===== src/rtl/fsm_seq_pkg.sv =====
// Shared state encodings and 7-segment codes for the start/count/done sequencer.
package fsm_seq_pkg;

  typedef enum logic [1:0] {
    ST_IDLE  = 2'd0,
    ST_COUNT = 2'd1,
    ST_PAUSE = 2'd2,
    ST_DONE  = 2'd3
  } state_t;

  localparam logic [7:0] LED_IDLE  = 8'd10;
  localparam logic [7:0] LED_COUNT = 8'd5;
  localparam logic [7:0] LED_PAUSE = 8'd7;
  localparam logic [7:0] LED_DONE  = 8'd15;

endpackage


===== src/rtl/fsm_seq_prescaler.sv =====
// Free-running clock divider: counts while run is high, holds otherwise, and
// raises tick for the one cycle whose edge wraps it back to zero.
module fsm_seq_prescaler #(
  parameter int PRESCALE_MAX = 10_000_000,
  parameter int PRESCALE_W   = 24
) (
  input  logic clk,
  input  logic rst_n,
  input  logic run,
  input  logic clear,
  output logic tick
);

  localparam logic [PRESCALE_W-1:0] WRAP = PRESCALE_W'(PRESCALE_MAX - 1);

  logic [PRESCALE_W-1:0] pre;

  assign tick = run & ~clear & (pre == WRAP);

  always_ff @(posedge clk or negedge rst_n) begin
    if (!rst_n) begin
      pre <= '0;
    end else if (clear) begin
      pre <= '0;
    end else if (run) begin
      pre <= tick ? '0 : pre + 1'b1;
    end
  end

endmodule


===== src/rtl/fsm_seq_timer.sv =====
// Start/count/done sequencer with run-time target, prescaled tick, abort and
// auto-repeat. Pause support is built only when FSM_SEQ_PAUSE_EN is defined.
//
// state | meaning
// IDLE  | waiting for ena & start; count shows the last result
// COUNT | prescaler running, count advances on each tick
// PAUSE | prescaler and count frozen while pause is high
// DONE  | one-cycle completion, count == target_q
module fsm_seq_timer
  import fsm_seq_pkg::*;
#(
  parameter int CNT_W        = 8,
  parameter int PRESCALE_MAX = 10_000_000,
  parameter int PRESCALE_W   = 24
) (
  input  logic             clk,
  input  logic             rst_n,
  input  logic             ena,
  input  logic             start,
  input  logic             abort,
  input  logic             pause,
  input  logic             auto_repeat,
  input  logic [CNT_W-1:0] target,
  output logic [CNT_W-1:0] count,
  output logic [1:0]       state_out,
  output logic [7:0]       led_out,
  output logic             done,
  output logic             busy
);

  state_t           state_q, state_nxt;
  logic [CNT_W-1:0] count_q, count_nxt;
  logic [CNT_W-1:0] target_q, target_nxt;
  logic [CNT_W-1:0] count_inc;
  logic             pause_eff;
  logic             run;
  logic             clear;
  logic             tick;

`ifdef FSM_SEQ_PAUSE_EN
  assign pause_eff = pause;
`else
  logic unused_pause;
  assign unused_pause = pause;
  assign pause_eff    = 1'b0;
`endif

  assign count_inc = count_q + 1'b1;

  // A PAUSE cycle with pause already released advances like COUNT, so each
  // paused cycle costs exactly one cycle of latency.
  assign run   = ena & ~abort & ~pause_eff & busy & (target_q != '0);
  assign clear = ~ena | abort | ~busy;

  fsm_seq_prescaler #(
    .PRESCALE_MAX (PRESCALE_MAX),
    .PRESCALE_W   (PRESCALE_W)
  ) u_prescaler (
    .clk   (clk),
    .rst_n (rst_n),
    .run   (run),
    .clear (clear),
    .tick  (tick)
  );

  always_ff @(posedge clk or negedge rst_n) begin
    if (!rst_n) begin
      state_q  <= ST_IDLE;
      count_q  <= '0;
      target_q <= '0;
    end else begin
      state_q  <= state_nxt;
      count_q  <= count_nxt;
      target_q <= target_nxt;
    end
  end

  always_comb begin
    state_nxt  = state_q;
    count_nxt  = count_q;
    target_nxt = target_q;
    if (!ena || abort) begin
      state_nxt = ST_IDLE;
      if (state_q != ST_IDLE) count_nxt = '0;
    end else begin
      case (state_q)
        ST_IDLE: begin
          if (start) begin
            state_nxt  = ST_COUNT;
            target_nxt = target;
            count_nxt  = '0;
          end
        end
`ifdef FSM_SEQ_PAUSE_EN
        ST_COUNT, ST_PAUSE: begin
`else
        ST_COUNT: begin
`endif
          if (pause_eff) begin
            state_nxt = ST_PAUSE;
          end else if (target_q == '0) begin
            state_nxt = ST_DONE;
          end else begin
            state_nxt = ST_COUNT;
            if (tick) begin
              count_nxt = count_inc;
              if (count_inc == target_q) state_nxt = ST_DONE;
            end
          end
        end
        ST_DONE: begin
          if (auto_repeat) begin
            state_nxt  = ST_COUNT;
            target_nxt = target;
            count_nxt  = '0;
          end else begin
            state_nxt = ST_IDLE;
          end
        end
        default: state_nxt = ST_IDLE;
      endcase
    end
  end

  always_comb begin
    state_out = ST_IDLE;
    led_out   = LED_IDLE;
    busy      = 1'b0;
    done      = 1'b0;
    case (state_q)
      ST_COUNT: begin
        state_out = ST_COUNT;
        led_out   = LED_COUNT;
        busy      = 1'b1;
      end
`ifdef FSM_SEQ_PAUSE_EN
      ST_PAUSE: begin
        state_out = ST_PAUSE;
        led_out   = LED_PAUSE;
        busy      = 1'b1;
      end
`endif
      ST_DONE: begin
        state_out = ST_DONE;
        led_out   = LED_DONE;
        done      = 1'b1;
      end
      default: begin
        state_out = ST_IDLE;
        led_out   = LED_IDLE;
      end
    endcase
  end

  assign count = count_q;

endmodule

===== config.mk =====
export PLATFORM = ihp-sg13g2
export DESIGN_NAME = fsm_seq_timer
export DESIGN_NICKNAME = d
export VERILOG_FILES = /design/src/rtl/fsm_seq_pkg.sv /design/src/rtl/fsm_seq_prescaler.sv /design/src/rtl/fsm_seq_timer.sv
export SDC_FILE = /design/constraint.sdc
export NUM_CORES = 1
export LEC_CHECK = 0
export ABC_AREA = 1
export ABC_CLOCK_PERIOD_IN_PS = 3600
export BUFFER_PORTS_ARGS = -buffer_cell sg13g2_buf_2
export CORE_ASPECT_RATIO = 0.5
export CORE_UTILIZATION = 40
export CTS_CLUSTER_DIAMETER = 200
export CTS_CLUSTER_SIZE = 6
export DETAILED_ROUTE_END_ITERATION = 10
export SLEW_MARGIN = 30
export SYNTH_ARGS = -nofsm -noshare
export SYNTH_HDL_FRONTEND = slang
export SYNTH_SLANG_ARGS = --single-unit

===== constraint.sdc =====
create_clock -name clk -period 3.6 [get_ports clk]
set_clock_uncertainty 0.1 [all_clocks]
set_input_delay 0.18 -clock clk [delete_from_list [all_inputs] [get_ports clk]]
set_output_delay 0.18 -clock clk [all_outputs]
set_load 0.005 [all_outputs]

==> results of run 1 <==
-- final cells by class --
class | count | area (um2)
multi-input cells | 183 | 1730
clock inverters | 6 | 32.7
clock buffers | 9 | 212
fillers | 572 | 5120
flip-flops and latches | 42 | 2060
tie cells | 4 | 29.0
repair buffers | 43 | 365
inverters | 41 | 225
-- routing by layer --
metal | share of wire [%] | wire, um | track usage (%)
Metal3 | 44 | 3130 | 8.44
Metal2 | 54 | 3810 | 14.0
Metal4 | 1.8 | 128 | 0
Metal5 | 0.071 | 5 | 0
-- where the power goes --
group	total, mW	switching [mW]	internal (mW)
clock	0.315	0.126	0.189
combinational	0.0505	0.0264	0.0240
sequential	0.663	0.00976	0.653
total	1.03	0.162	0.866
-- cell families (layout without fill, tap and decap cells) --
| logic type | Yosys count | count (layout) | share of synthesized area, % |
|---|---|---|---|
| compound gates | 34 | 34 | 7.50 |
| xor+xnor | 12 | 12 | 4.21 |
| buf+inv | 55 | 99 | 8.34 |
| flops | 42 | 42 | 49.8 |
| mux | 4 | 4 | 1.76 |
| other cells | 1 | 4 | 0.176 |
| simple gates | 133 | 133 | 28.3 |
-- registers in the layout, indices dropped and copies added (netlist names) --
register and cells:
u_prescaler.pre 24, count 8, target_q 8, state_q 2
-- tightest hold or removal path: stages --
cell and delay (ns):
sg13g2_buf_2 0.06, sg13g2_nor2_1 0.06, sg13g2_a21oi_1 0.03
-- placed cells by master (no fill, tap or decap), drive strengths merged --
master  netlist  final
buf          14     52
inv          41     47
dfrbpq       42     42
nand2        36     36
nor2         36     36
nor3         19     19
nand3        17     17
o21ai        17     17
a21oi        16     16
xnor2        10     10
nor2b         8      8
nor4          5      5
nand4         4      4
nand3b        4      4
mux2          4      4
tielo         1      4
and3          2      2
nand2b        2      2
xor2          2      2
a22oi         1      1
-- synth_stat cells (2+ instances only) --
| master | instances |
|---|---|
| sg13g2_nor2b_2 | 2 |
| sg13g2_mux2_1 | 4 |
| sg13g2_nor2b_1 | 6 |
| sg13g2_nor2_1 | 34 |
| sg13g2_dfrbpq_1 | 42 |
| sg13g2_xor2_1 | 2 |
| sg13g2_o21ai_1 | 17 |
| sg13g2_nand2_1 | 34 |
| sg13g2_nand4_1 | 4 |
| sg13g2_nor2_2 | 2 |
| sg13g2_and3_1 | 2 |
| sg13g2_nor3_1 | 16 |
| sg13g2_inv_1 | 40 |
| sg13g2_nand3_1 | 17 |
| sg13g2_nor3_2 | 3 |
| sg13g2_nand2_2 | 2 |
| sg13g2_xnor2_1 | 10 |
| sg13g2_nand3b_1 | 4 |
| sg13g2_a21oi_1 | 16 |
| sg13g2_nor4_1 | 4 |
| sg13g2_nand2b_1 | 2 |
| sg13g2_buf_1 | 12 |
-- worst min path at each step --
stage	slack, ns	start	depth (start not counted)	endpoint
after detailed placement	0.20	u_prescaler.pre[9]$_DFFE_PN0P_	2	u_prescaler.pre[9]$_DFFE_PN0P_
after global routing	0.08	target[3]	2	target_q[3]$_DFFE_PN0P_
after global placement	0.19	u_prescaler.pre[9]$_DFFE_PN0P_	2	u_prescaler.pre[9]$_DFFE_PN0P_
final	0.09	target[2]	3	target_q[2]$_DFFE_PN0P_
after floorplan	0.18	rst_n	0	count[0]$_DFFE_PN0P_
after CTS	0.07	target[4]	3	target_q[4]$_DFFE_PN0P_
-- stage by stage --
step                instances  hold slack (ns)
floorplan                 284            0.176
global placement          313            0.190
detailed placement        313            0.202
CTS                       328           0.0729
global route              328           0.0825
finish                    328           0.0869
==> reports/qor.tcl, run 1 <==
set qor(powerDensity_mw_per_mm2) 221
set qor(synth.cell_area_mm2) 0.00414
set qor(io_buffer_count) 29
set qor(antenna_cells) 0
set qor(io_pins) 35
set qor(crit_path_end) {u_prescaler.pre[18]$_DFFE_PN0P_}
set qor(clkLatencyLatePin_ns) 0.17
set qor(timing.final.hold_violations) 0
set qor(routed-via-count) 1904
set qor(die_h_um) 107
set qor(pins_over_their_fanout_limit) 0
set qor(finish.utilization_pct) 47.6
set qor(worstSetupEndpointType) {register}
set qor(crit_buf_inv) 3
set qor(place_ws_ns) 1.84
set qor(yosys_warnings) 1
set qor(finalWeightedCongestion) 0.512
set qor(drt-vias-per-instance) 5.80
set qor(numCtsBuffers) 9
set qor(crit_path_max_fanout) 6
set qor(arrival_ns) 1.72
set qor(leakage_nw) 341
set qor(vdd_ir_drop_max_uv) 2070
set qor(ff2ff_setup_slack_ns) 1.83
set qor(final_max_slew_violation_count) 0
set qor(final_antenna_net_count) 0
set qor(clk_pin_slew_ns) 0.03
set qor(gr-usage-all-layers_pct) 5.43
set qor(area_growth_syn_to_layout_pct) 12.4
set qor(critical-path-max-stage-delay_ns) 0.29
set qor(crit_path_start) {target_q[6]$_DFFE_PN0P_}
set qor(global_route_wire_length_before_repair_mm) 11.7
set qor(critical-path-top-delay-family) {simple AND/OR/NAND/NOR gates}
set qor(final_setup_fails) 0
set qor(worst_slew_pin_slew_ns) 0.317
set qor(ctsLongestPathBuffers) 2
set qor(cts_tree) {built}
set qor(dpl_cell_area_mm2) 0.00440
set qor(crit_slowest_cell) {sg13g2_nor2b_1}
set qor(wl_per_cell_um) 21.5
set qor(layout.nets) 339
set qor(n_tap_cell) 0
set qor(max_clock_freq_mhz) 564
set qor(remaining_drc_errors) 0
set qor(std_cell_rows) 18
set qor(first_global_vias) 1932
set qor(core_area_mm2) 0.00977
set qor(drive_gt1_share_pct) 14.9
set qor(clk_root_buffer_cell) {sg13g2_buf_8}
set qor(rr_worst_depth) 9
set qor(h-tree-depth) 3
set qor(hold_path_class) {input pin to register}
set qor(route.final.wire_length_mm) 7.07
set qor(post-route-worst-setup-slack_ns) 1.83
set qor(dominantRegCellSynth) {sg13g2_dfrbpq_1}
set qor(postLayoutCellArea_mm2) 0.00465
set qor(startpoint_type) {register}
set qor(ys_seq_area_share_pct) 49.8
set qor(unrepaired_setup_endpoints_after_global_routing) {no}
set qor(dieWidth_um) 179
set qor(clock-sinks) 42
set qor(critPathKind) {register to register}
set qor(post_cts_resize_count) 0
set qor(worstReg2RegStart) {target_q[6]$_DFFE_PN0P_}
set qor(synth_area_leaders) {sg13g2_dfrbpq_1 50%, sg13g2_nand2_1 6.0%, sg13g2_nor2_1 6.0%}
set qor(final.period_utilization_pct) 49.3
set qor(crit_required_ns) 3.55
set qor(slew-limit-headroom_pct) 87.4
set qor(final.setup.tns_ns) 0
set qor(cp_num_cells) 9
set qor(synthesis.instances) 281
set qor(cts_setup_buffers) 0
set qor(floorplan.initialDensity_pct) 42.3
set qor(result_of_the_run) {finished clean}
set qor(drv_cap) 0
set qor(ys_seq_elements) 42
set qor(dr.pass1.iters) 4
set qor(synth_top_area_share_pct) 49.8
set qor(reg2reg_to) {u_prescaler.pre[18]$_DFFE_PN0P_}
set qor(crit_path_cell_trace) {nor4_1, nor2b_1, inv_1, nor2_1, inv_1, buf_1, nand2_1, nand2_1, nor2_1}
set qor(pin_count_of_the_biggest_net_entering_global_routing) 9
set qor(synth_area_per_cell_um2) 14.7
set qor(synth_cell_types) 28
set qor(floorplan_die_area_mm2) 0.0191
set qor(globalRouteOverflowTotal) 0
set qor(layout_min_cycle_time_ns) 1.77
set qor(post-synth-top-area-cell) {sg13g2_dfrbpq_1}
set qor(grt_antenna_before_repair) 0
set qor(totalPowerFinal_mw) 1.03
set qor(drt-initial-drc-count) 93
set qor(hpwlAfterDp_mm) 5.46
set qor(holdBufCountCts) 0
Note: power is estimated with default switching activity, not from simulation.
==> run 2, diff against run 1 <==
- ABC_CLOCK_PERIOD_IN_PS: 3600 -> 1860
- clock period: 3.6 -> 1.86 ns (I/O delays scaled with it)
==> run 2 against run 1 <==
Via count is 0.95% higher; sequential share of layout area is 1.4 points lower; combinational power is 110% higher; core utilization is 1.6 points higher; final area is 3.3% higher; count of clock-buffer cells in the layout stayed put; sequential cell count stayed put; critical path type unchanged; largest power group unchanged.
==> reports/qor.tcl, run 2 (synthesized netlist as in run 1, its figures left out) <==
set qor(critical-path-top-delay-family) {simple AND/OR/NAND/NOR gates}
set qor(final_antenna_net_count) 0
set qor(most_frequent_cells_in_the_layout) {46 x sg13g2_inv_1, 42 x sg13g2_dfrbpq_1, 34 x sg13g2_nand2_1, 34 x sg13g2_nor2_1, 30 x sg13g2_buf_2}
set qor(dr.pass1.iters) 6
set qor(crit_required_ns) 1.80
set qor(flip_flop_count_of_the_largest_register_after_layout) 24
set qor(final.setup.tns_ns) 0
set qor(crit_slowest_cell) {sg13g2_dfrbpq_1}
set qor(remaining_drc_errors) 0
set qor(layout_commonest_cell) {sg13g2_inv_1}
set qor(max_flop_register) {u_prescaler.pre}
set qor(layout.nets) 350
set qor(route.final.wire_length_mm) 7.13
set qor(gr-usage-all-layers_pct) 5.40
set qor(critical-path-max-stage-delay_ns) 0.20
set qor(hold_ws_ns) 0.0132
set qor(crit_path_cell_trace) {nand2_1, nor2_1, nand3_1, nor3_2, nand4_1, buf_1, inv_1, nand4_1, nand2_1, nand3_1, o21ai_1}
set qor(drt-initial-drc-count) 53
set qor(power.share.clock_pct) 30.3
set qor(reg2reg_to) {u_prescaler.pre[20]$_DFFE_PN0P_}
set qor(clock-sinks) 42
set qor(finish.utilization_pct) 49.2
set qor(n_tap_cell) 0
set qor(final.period_utilization_pct) 87.0
set qor(crit_path_end) {u_prescaler.pre[20]$_DFFE_PN0P_}
set qor(max_clock_freq_mhz) 618
set qor(global_route_wire_length_before_repair_mm) 11.7
set qor(cts_tree) {built}
set qor(rr_worst_depth) 11
set qor(pin_count_of_the_biggest_net_entering_global_routing) 9
set qor(clkLatencyLatePin_ns) 0.17
set qor(metal4_length_um) 84
set qor(dr_wl_metal3_mm) 3.21
set qor(drv_cap) 0
set qor(numCtsBuffers) 9
set qor(critPathKind) {register to register}
set qor(grt_antenna_before_repair) 0
set qor(std_cell_rows) 18
set qor(switching_share_pct) 15.6
set qor(final_max_slew_violation_count) 0
set qor(floorplan_die_area_mm2) 0.0191
set qor(worstSetupEndpointType) {register}
set qor(cp_num_cells) 11
set qor(ctsLongestPathBuffers) 2
set qor(ff2ff_setup_slack_ns) 0.24
set qor(result_of_the_run) {finished clean}
set qor(clk_pin_slew_ns) 0.03
set qor(drt-metal2-wl_mm) 3.83
set qor(io_buffer_count) 29
set qor(drt-vias-per-instance) 5.67
set qor(timing.final.hold_violations) 0
set qor(drive_gt1_share_pct) 15.3
set qor(core_area_mm2) 0.00977
set qor(crit_path_max_fanout) 4
set qor(first_global_vias) 1995
set qor(layout_min_cycle_time_ns) 1.62
set qor(area_growth_syn_to_layout_pct) 16.1
set qor(seqPwrFrac_pct) 64.3
set qor(dieWidth_um) 179
set qor(dpl_cell_area_mm2) 0.00446
set qor(total_switching_power_mw) 0.311
set qor(routed-via-count) 1922
set qor(pins_over_their_fanout_limit) 0
set qor(floorplan.initialDensity_pct) 42.3
set qor(wl_per_cell_um) 21.0
set qor(powerDensity_mw_per_mm2) 416
set qor(worst_slew_pin_slew_ns) 0.310
set qor(hold_path_class) {input pin to register}
set qor(antenna_cells) 0
set qor(finalWeightedCongestion) 0.508
set qor(arrival_ns) 1.56
set qor(crit_buf_inv) 2
set qor(leakage_nw) 327
set qor(h-tree-depth) 3
set qor(slew-limit-headroom_pct) 87.6
set qor(clk_root_buffer_cell) {sg13g2_buf_8}
set qor(postLayoutCellArea_mm2) 0.00480
set qor(io_pins) 35
set qor(globalRouteOverflowTotal) 0
set qor(hpwlAfterDp_mm) 5.61
set qor(final_setup_fails) 0
set qor(unrepaired_setup_endpoints_after_global_routing) {no}
set qor(power_report.internal_total_mw) 1.68
set qor(p_comb_share_pct) 5.4
set qor(vdd_ir_drop_max_uv) 5050
set qor(die_h_um) 107
set qor(worstReg2RegStart) {u_prescaler.pre[0]$_DFFE_PN0P_}
set qor(crit_path_start) {u_prescaler.pre[0]$_DFFE_PN0P_}
set qor(startpoint_type) {register}
[run 2: cell types whose count changed in the layout (fill, tap and decap cells not counted)]
cell / previous run / this run
sg13g2_buf_2: 29 / 30
sg13g2_nor4_1: 4 / 3
sg13g2_nor4_2: 1 / 2
sg13g2_buf_8: 9 / 10
sg13g2_dlygate4sd3_1: 0 / 5
sg13g2_buf_1: 14 / 18
[run 2: layer usage]
| layer | up-vias | share of wire (%) | global-route usage (%) |
|---|---|---|---|
| Metal1 | 1050 | - | - |
| Metal3 | 25 | 45 | 9.04 |
| Metal5 | - | 0 | 0 |
| Metal4 | 0 | 1.2 | 0 |
| Metal2 | 847 | 54 | 13.0 |
[run 2: how the worst min path moves through the flow]
| stage | start | end | slack, ns | depth (start not counted) |
|---|---|---|---|---|
| 2_1_floorplan | rst_n | count[0]$_DFFE_PN0P_ | 0.09 | 0 |
| 3_3_place_gp | target[1] | target_q[1]$_DFFE_PN0P_ | 0.17 | 3 |
| 3_5_place_dp | target[1] | target_q[1]$_DFFE_PN0P_ | 0.17 | 3 |
| 4_1_cts | target[7] | target_q[7]$_DFFE_PN0P_ | 0.003 | 3 |
| 5_1_grt | target[7] | target_q[7]$_DFFE_PN0P_ | 0.001 | 3 |
| 6_report | target[7] | target_q[7]$_DFFE_PN0P_ | 0.01 | 3 |
[run 2: per-stage QoR]
stage                     setup slack [ns]  instances  power (mW)
after global routing                0.0432        339        2.06
after floorplan                      0.402        284        1.35
after CTS                            0.233        337        2.01
final                                0.243        339        2.00
after global placement               0.288        319        1.39
after detailed placement             0.241        319        1.40
[run 2: final cells by class]
cell class / count / area [um2]
flip-flops and latches: 42 / 2060
clock inverters: 6 / 32.7
inverters: 41 / 225
multi-input cells: 183 / 1740
clock buffers: 9 / 212
fillers: 602 / 4960
repair buffers: 54 / 508
tie cells: 4 / 29.0
[run 2: tightest hold or removal path: stages]
cell and delay, ns:
sg13g2_buf_2 0.05, sg13g2_nor2_1 0.03, sg13g2_a21oi_1 0.04
[run 2: what timing repair did]
action                     in CTS  in global routing
setup buffers                   0                  0
resized for setup               0                  1
hold endpoints to repair        3                  2
setup endpoints to repair       0                  1
hold buffers                    3                  2
[run 2: power groups by stage]
stage	sequential, mW	combinational [mW]	clock, mW
floorplan	1.29	0.0646	0
global placement	1.29	0.0997	0
detailed placement	1.29	0.103	0
CTS	1.28	0.107	0.615
global route	1.29	0.121	0.654
finish	1.28	0.108	0.605
==> run 3, diff against run 2 <==
- ABC_CLOCK_PERIOD_IN_PS: 1860 -> 1790
- clock period: 1.86 -> 1.79 ns (I/O delays scaled with it)
==> run 3 against run 2 <==
Core utilization is essentially flat; global-route usage grew 0.22 points; final cell count grew 0.88%; critical path depth shrank 1; critical path type unchanged; die area is the same; highest routed layer is now Metal5; final area is essentially flat.
==> reports/qor.tcl, run 3 (synthesized netlist as in run 1, its figures left out) <==
set qor(totalPowerFinal_mw) 2.08
set qor(worstReg2RegStart) {u_prescaler.pre[3]$_DFFE_PN0P_}
set qor(core_area_mm2) 0.00977
set qor(final.setup.tns_ns) 0
set qor(slew-limit-headroom_pct) 88.7
set qor(final.period_utilization_pct) 91.0
set qor(worst_slew_pin_slew_ns) 0.283
set qor(max_clock_freq_mhz) 614
set qor(pin_count_of_the_biggest_net_entering_global_routing) 9
set qor(n_tap_cell) 0
set qor(finish.utilization_pct) 49.2
set qor(hpwlAfterDp_mm) 5.70
set qor(result_of_the_run) {finished clean}
set qor(pins_over_their_fanout_limit) 0
set qor(worstSetupEndpointType) {register}
set qor(critPathKind) {register to register}
set qor(crit_required_ns) 1.72
set qor(metal4_length_um) 112
set qor(hold-path-endpoint) {target_q[5]$_DFFE_PN0P_}
set qor(grt_antenna_before_repair) 0
set qor(powerDensity_mw_per_mm2) 432
set qor(drv_cap) 0
set qor(ctsLongestPathBuffers) 2
set qor(drt-metal2-wl_mm) 4.17
set qor(numCtsBuffers) 9
set qor(gr-usage-all-layers_pct) 5.61
set qor(max_flop_register) {u_prescaler.pre}
set qor(remaining_drc_errors) 0
set qor(drive_gt1_share_pct) 14.3
set qor(floorplan.initialDensity_pct) 42.3
set qor(clock-sinks) 42
set qor(floorplan_die_area_mm2) 0.0191
set qor(final_max_slew_violation_count) 0
set qor(std_cell_rows) 18
set qor(dr.pass1.iters) 4
set qor(reg2reg_to) {u_prescaler.pre[21]$_DFFE_PN0P_}
set qor(crit_path_cell_trace) {nand2_1, nor2b_1, nand3_1, nor3_2, nand4_1, nor3_2, nand2_2, nor2_1, nor2_1, nor3_1}
set qor(clk_root_buffer_cell) {sg13g2_buf_8}
set qor(antenna_cells) 0
set qor(dieWidth_um) 179
set qor(drt-vias-per-instance) 5.72
set qor(global_route_wire_length_before_repair_mm) 12.0
set qor(startpoint_type) {register}
set qor(final_setup_fails) 0
set qor(die_h_um) 107
set qor(rr_worst_depth) 10
set qor(io_pins) 35
set qor(routed-via-count) 1956
set qor(hold_path.startpoint) {target[5]}
set qor(io_buffer_count) 29
set qor(postLayoutCellArea_mm2) 0.00480
set qor(unrepaired_setup_endpoints_after_global_routing) {no}
set qor(final_antenna_net_count) 0
set qor(first_global_vias) 1944
set qor(dr_wl_metal3_mm) 3.12
set qor(layout_commonest_cell) {sg13g2_inv_1}
set qor(leakage_nw) 331
set qor(flip_flop_count_of_the_largest_register_after_layout) 24
set qor(drt-initial-drc-count) 99
set qor(whs_path_depth) 2
set qor(hold_path_class) {input pin to register}
set qor(layout_min_cycle_time_ns) 1.63
set qor(dpl_cell_area_mm2) 0.00446
set qor(most_frequent_cells_in_the_layout) {46 x sg13g2_inv_1, 42 x sg13g2_dfrbpq_1, 34 x sg13g2_nand2_1, 34 x sg13g2_nor2_1, 29 x sg13g2_buf_2}
set qor(arrival_ns) 1.56
set qor(globalRouteOverflowTotal) 0
set qor(area_growth_syn_to_layout_pct) 16.1
set qor(timing.final.hold_violations) 0
set qor(route.final.wire_length_mm) 7.43
set qor(cts_setup_buffers) 0
set qor(post_cts_resize_count) 0
set qor(crit_slowest_cell) {sg13g2_nand4_1}
set qor(crit_path_max_fanout) 4
set qor(finalWeightedCongestion) 0.509
set qor(cts_tree) {built}
set qor(clkLatencyLatePin_ns) 0.17
set qor(ff2ff_setup_slack_ns) 0.16
set qor(wl_per_cell_um) 21.7
set qor(vdd_ir_drop_max_uv) 3700
set qor(h-tree-depth) 3
set qor(layout.nets) 353
set qor(clk_pin_slew_ns) 0.03
set qor(critical-path-max-stage-delay_ns) 0.23
==> run 3: cell count changes in the layout (fill, tap and decap cells not counted), sizes merged <==
cell         before  now
buf              58   60
dlygate4sd3       5    6
==> run 3: cell type report <==
type	count	area [um2]
Fill cell	579	4960
Sequential cell	42	2060
Multi-Input combinational cell	183	1730
Timing Repair Buffer	57	521
Inverter	41	225
Clock buffer	9	212
Clock inverter	6	32.7
Tie cell	4	29.0
==> run 3: worst max path at each step <==
stage / from / endpoint / slack (ns) / depth (start not counted)
finish: u_prescaler.pre[3]$_DFFE_PN0P_ / u_prescaler.pre[21]$_DFFE_PN0P_ / 0.16 / 10
global route: u_prescaler.pre[3]$_DFFE_PN0P_ / u_prescaler.pre[18]$_DFFE_PN0P_ / 0.003 / 12
CTS: u_prescaler.pre[3]$_DFFE_PN0P_ / u_prescaler.pre[21]$_DFFE_PN0P_ / 0.18 / 10
detailed placement: u_prescaler.pre[15]$_DFFE_PN0P_ / count[1]$_DFFE_PN0P_ / 0.21 / 9
global placement: u_prescaler.pre[15]$_DFFE_PN0P_ / count[0]$_DFFE_PN0P_ / 0.23 / 9
floorplan: state_q[0]$_DFFE_PN0P_ / count[1]$_DFFE_PN0P_ / 0.33 / 11
==> run 3: repair_timing <==
action / 4_1_cts / 5_1_grt
setup endpoints to repair: 0 / 0
hold endpoints to repair: 5 / 1
hold buffers: 5 / 1
==> run 3: stage by stage <==
stage / instances / hold slack (ns) / setup slack [ns]
after detailed placement: 321 / 0.168 / 0.209
after CTS: 341 / 0.00215 / 0.176
after floorplan: 284 / 0.0865 / 0.332
after global placement: 321 / 0.169 / 0.233
final: 342 / 0.0139 / 0.160
after global routing: 342 / 0.00255 / 0.00315
==> run 3: critical path: cells and delay by family (launching register included) <==
family / cells / cell delay [ns]
flops: 1 / 0.20
simple gates: 10 / 1.18
==> run 3: report_power, final <==
part           switching, mW  internal [mW]  total (mW)
combinational         0.0558         0.0564       0.112
sequential            0.0198           1.31        1.33
clock                  0.250          0.379       0.630
==> run 3: routing by layer <==
metal   track usage, %  vias to the layer above  part of all wire [%]
Metal1               -                     1052                     -
Metal2            14.7                      869                    56
Metal3            8.51                       33                    42
Metal4               0                        2                   1.5
Metal5               0                        -                  0.35
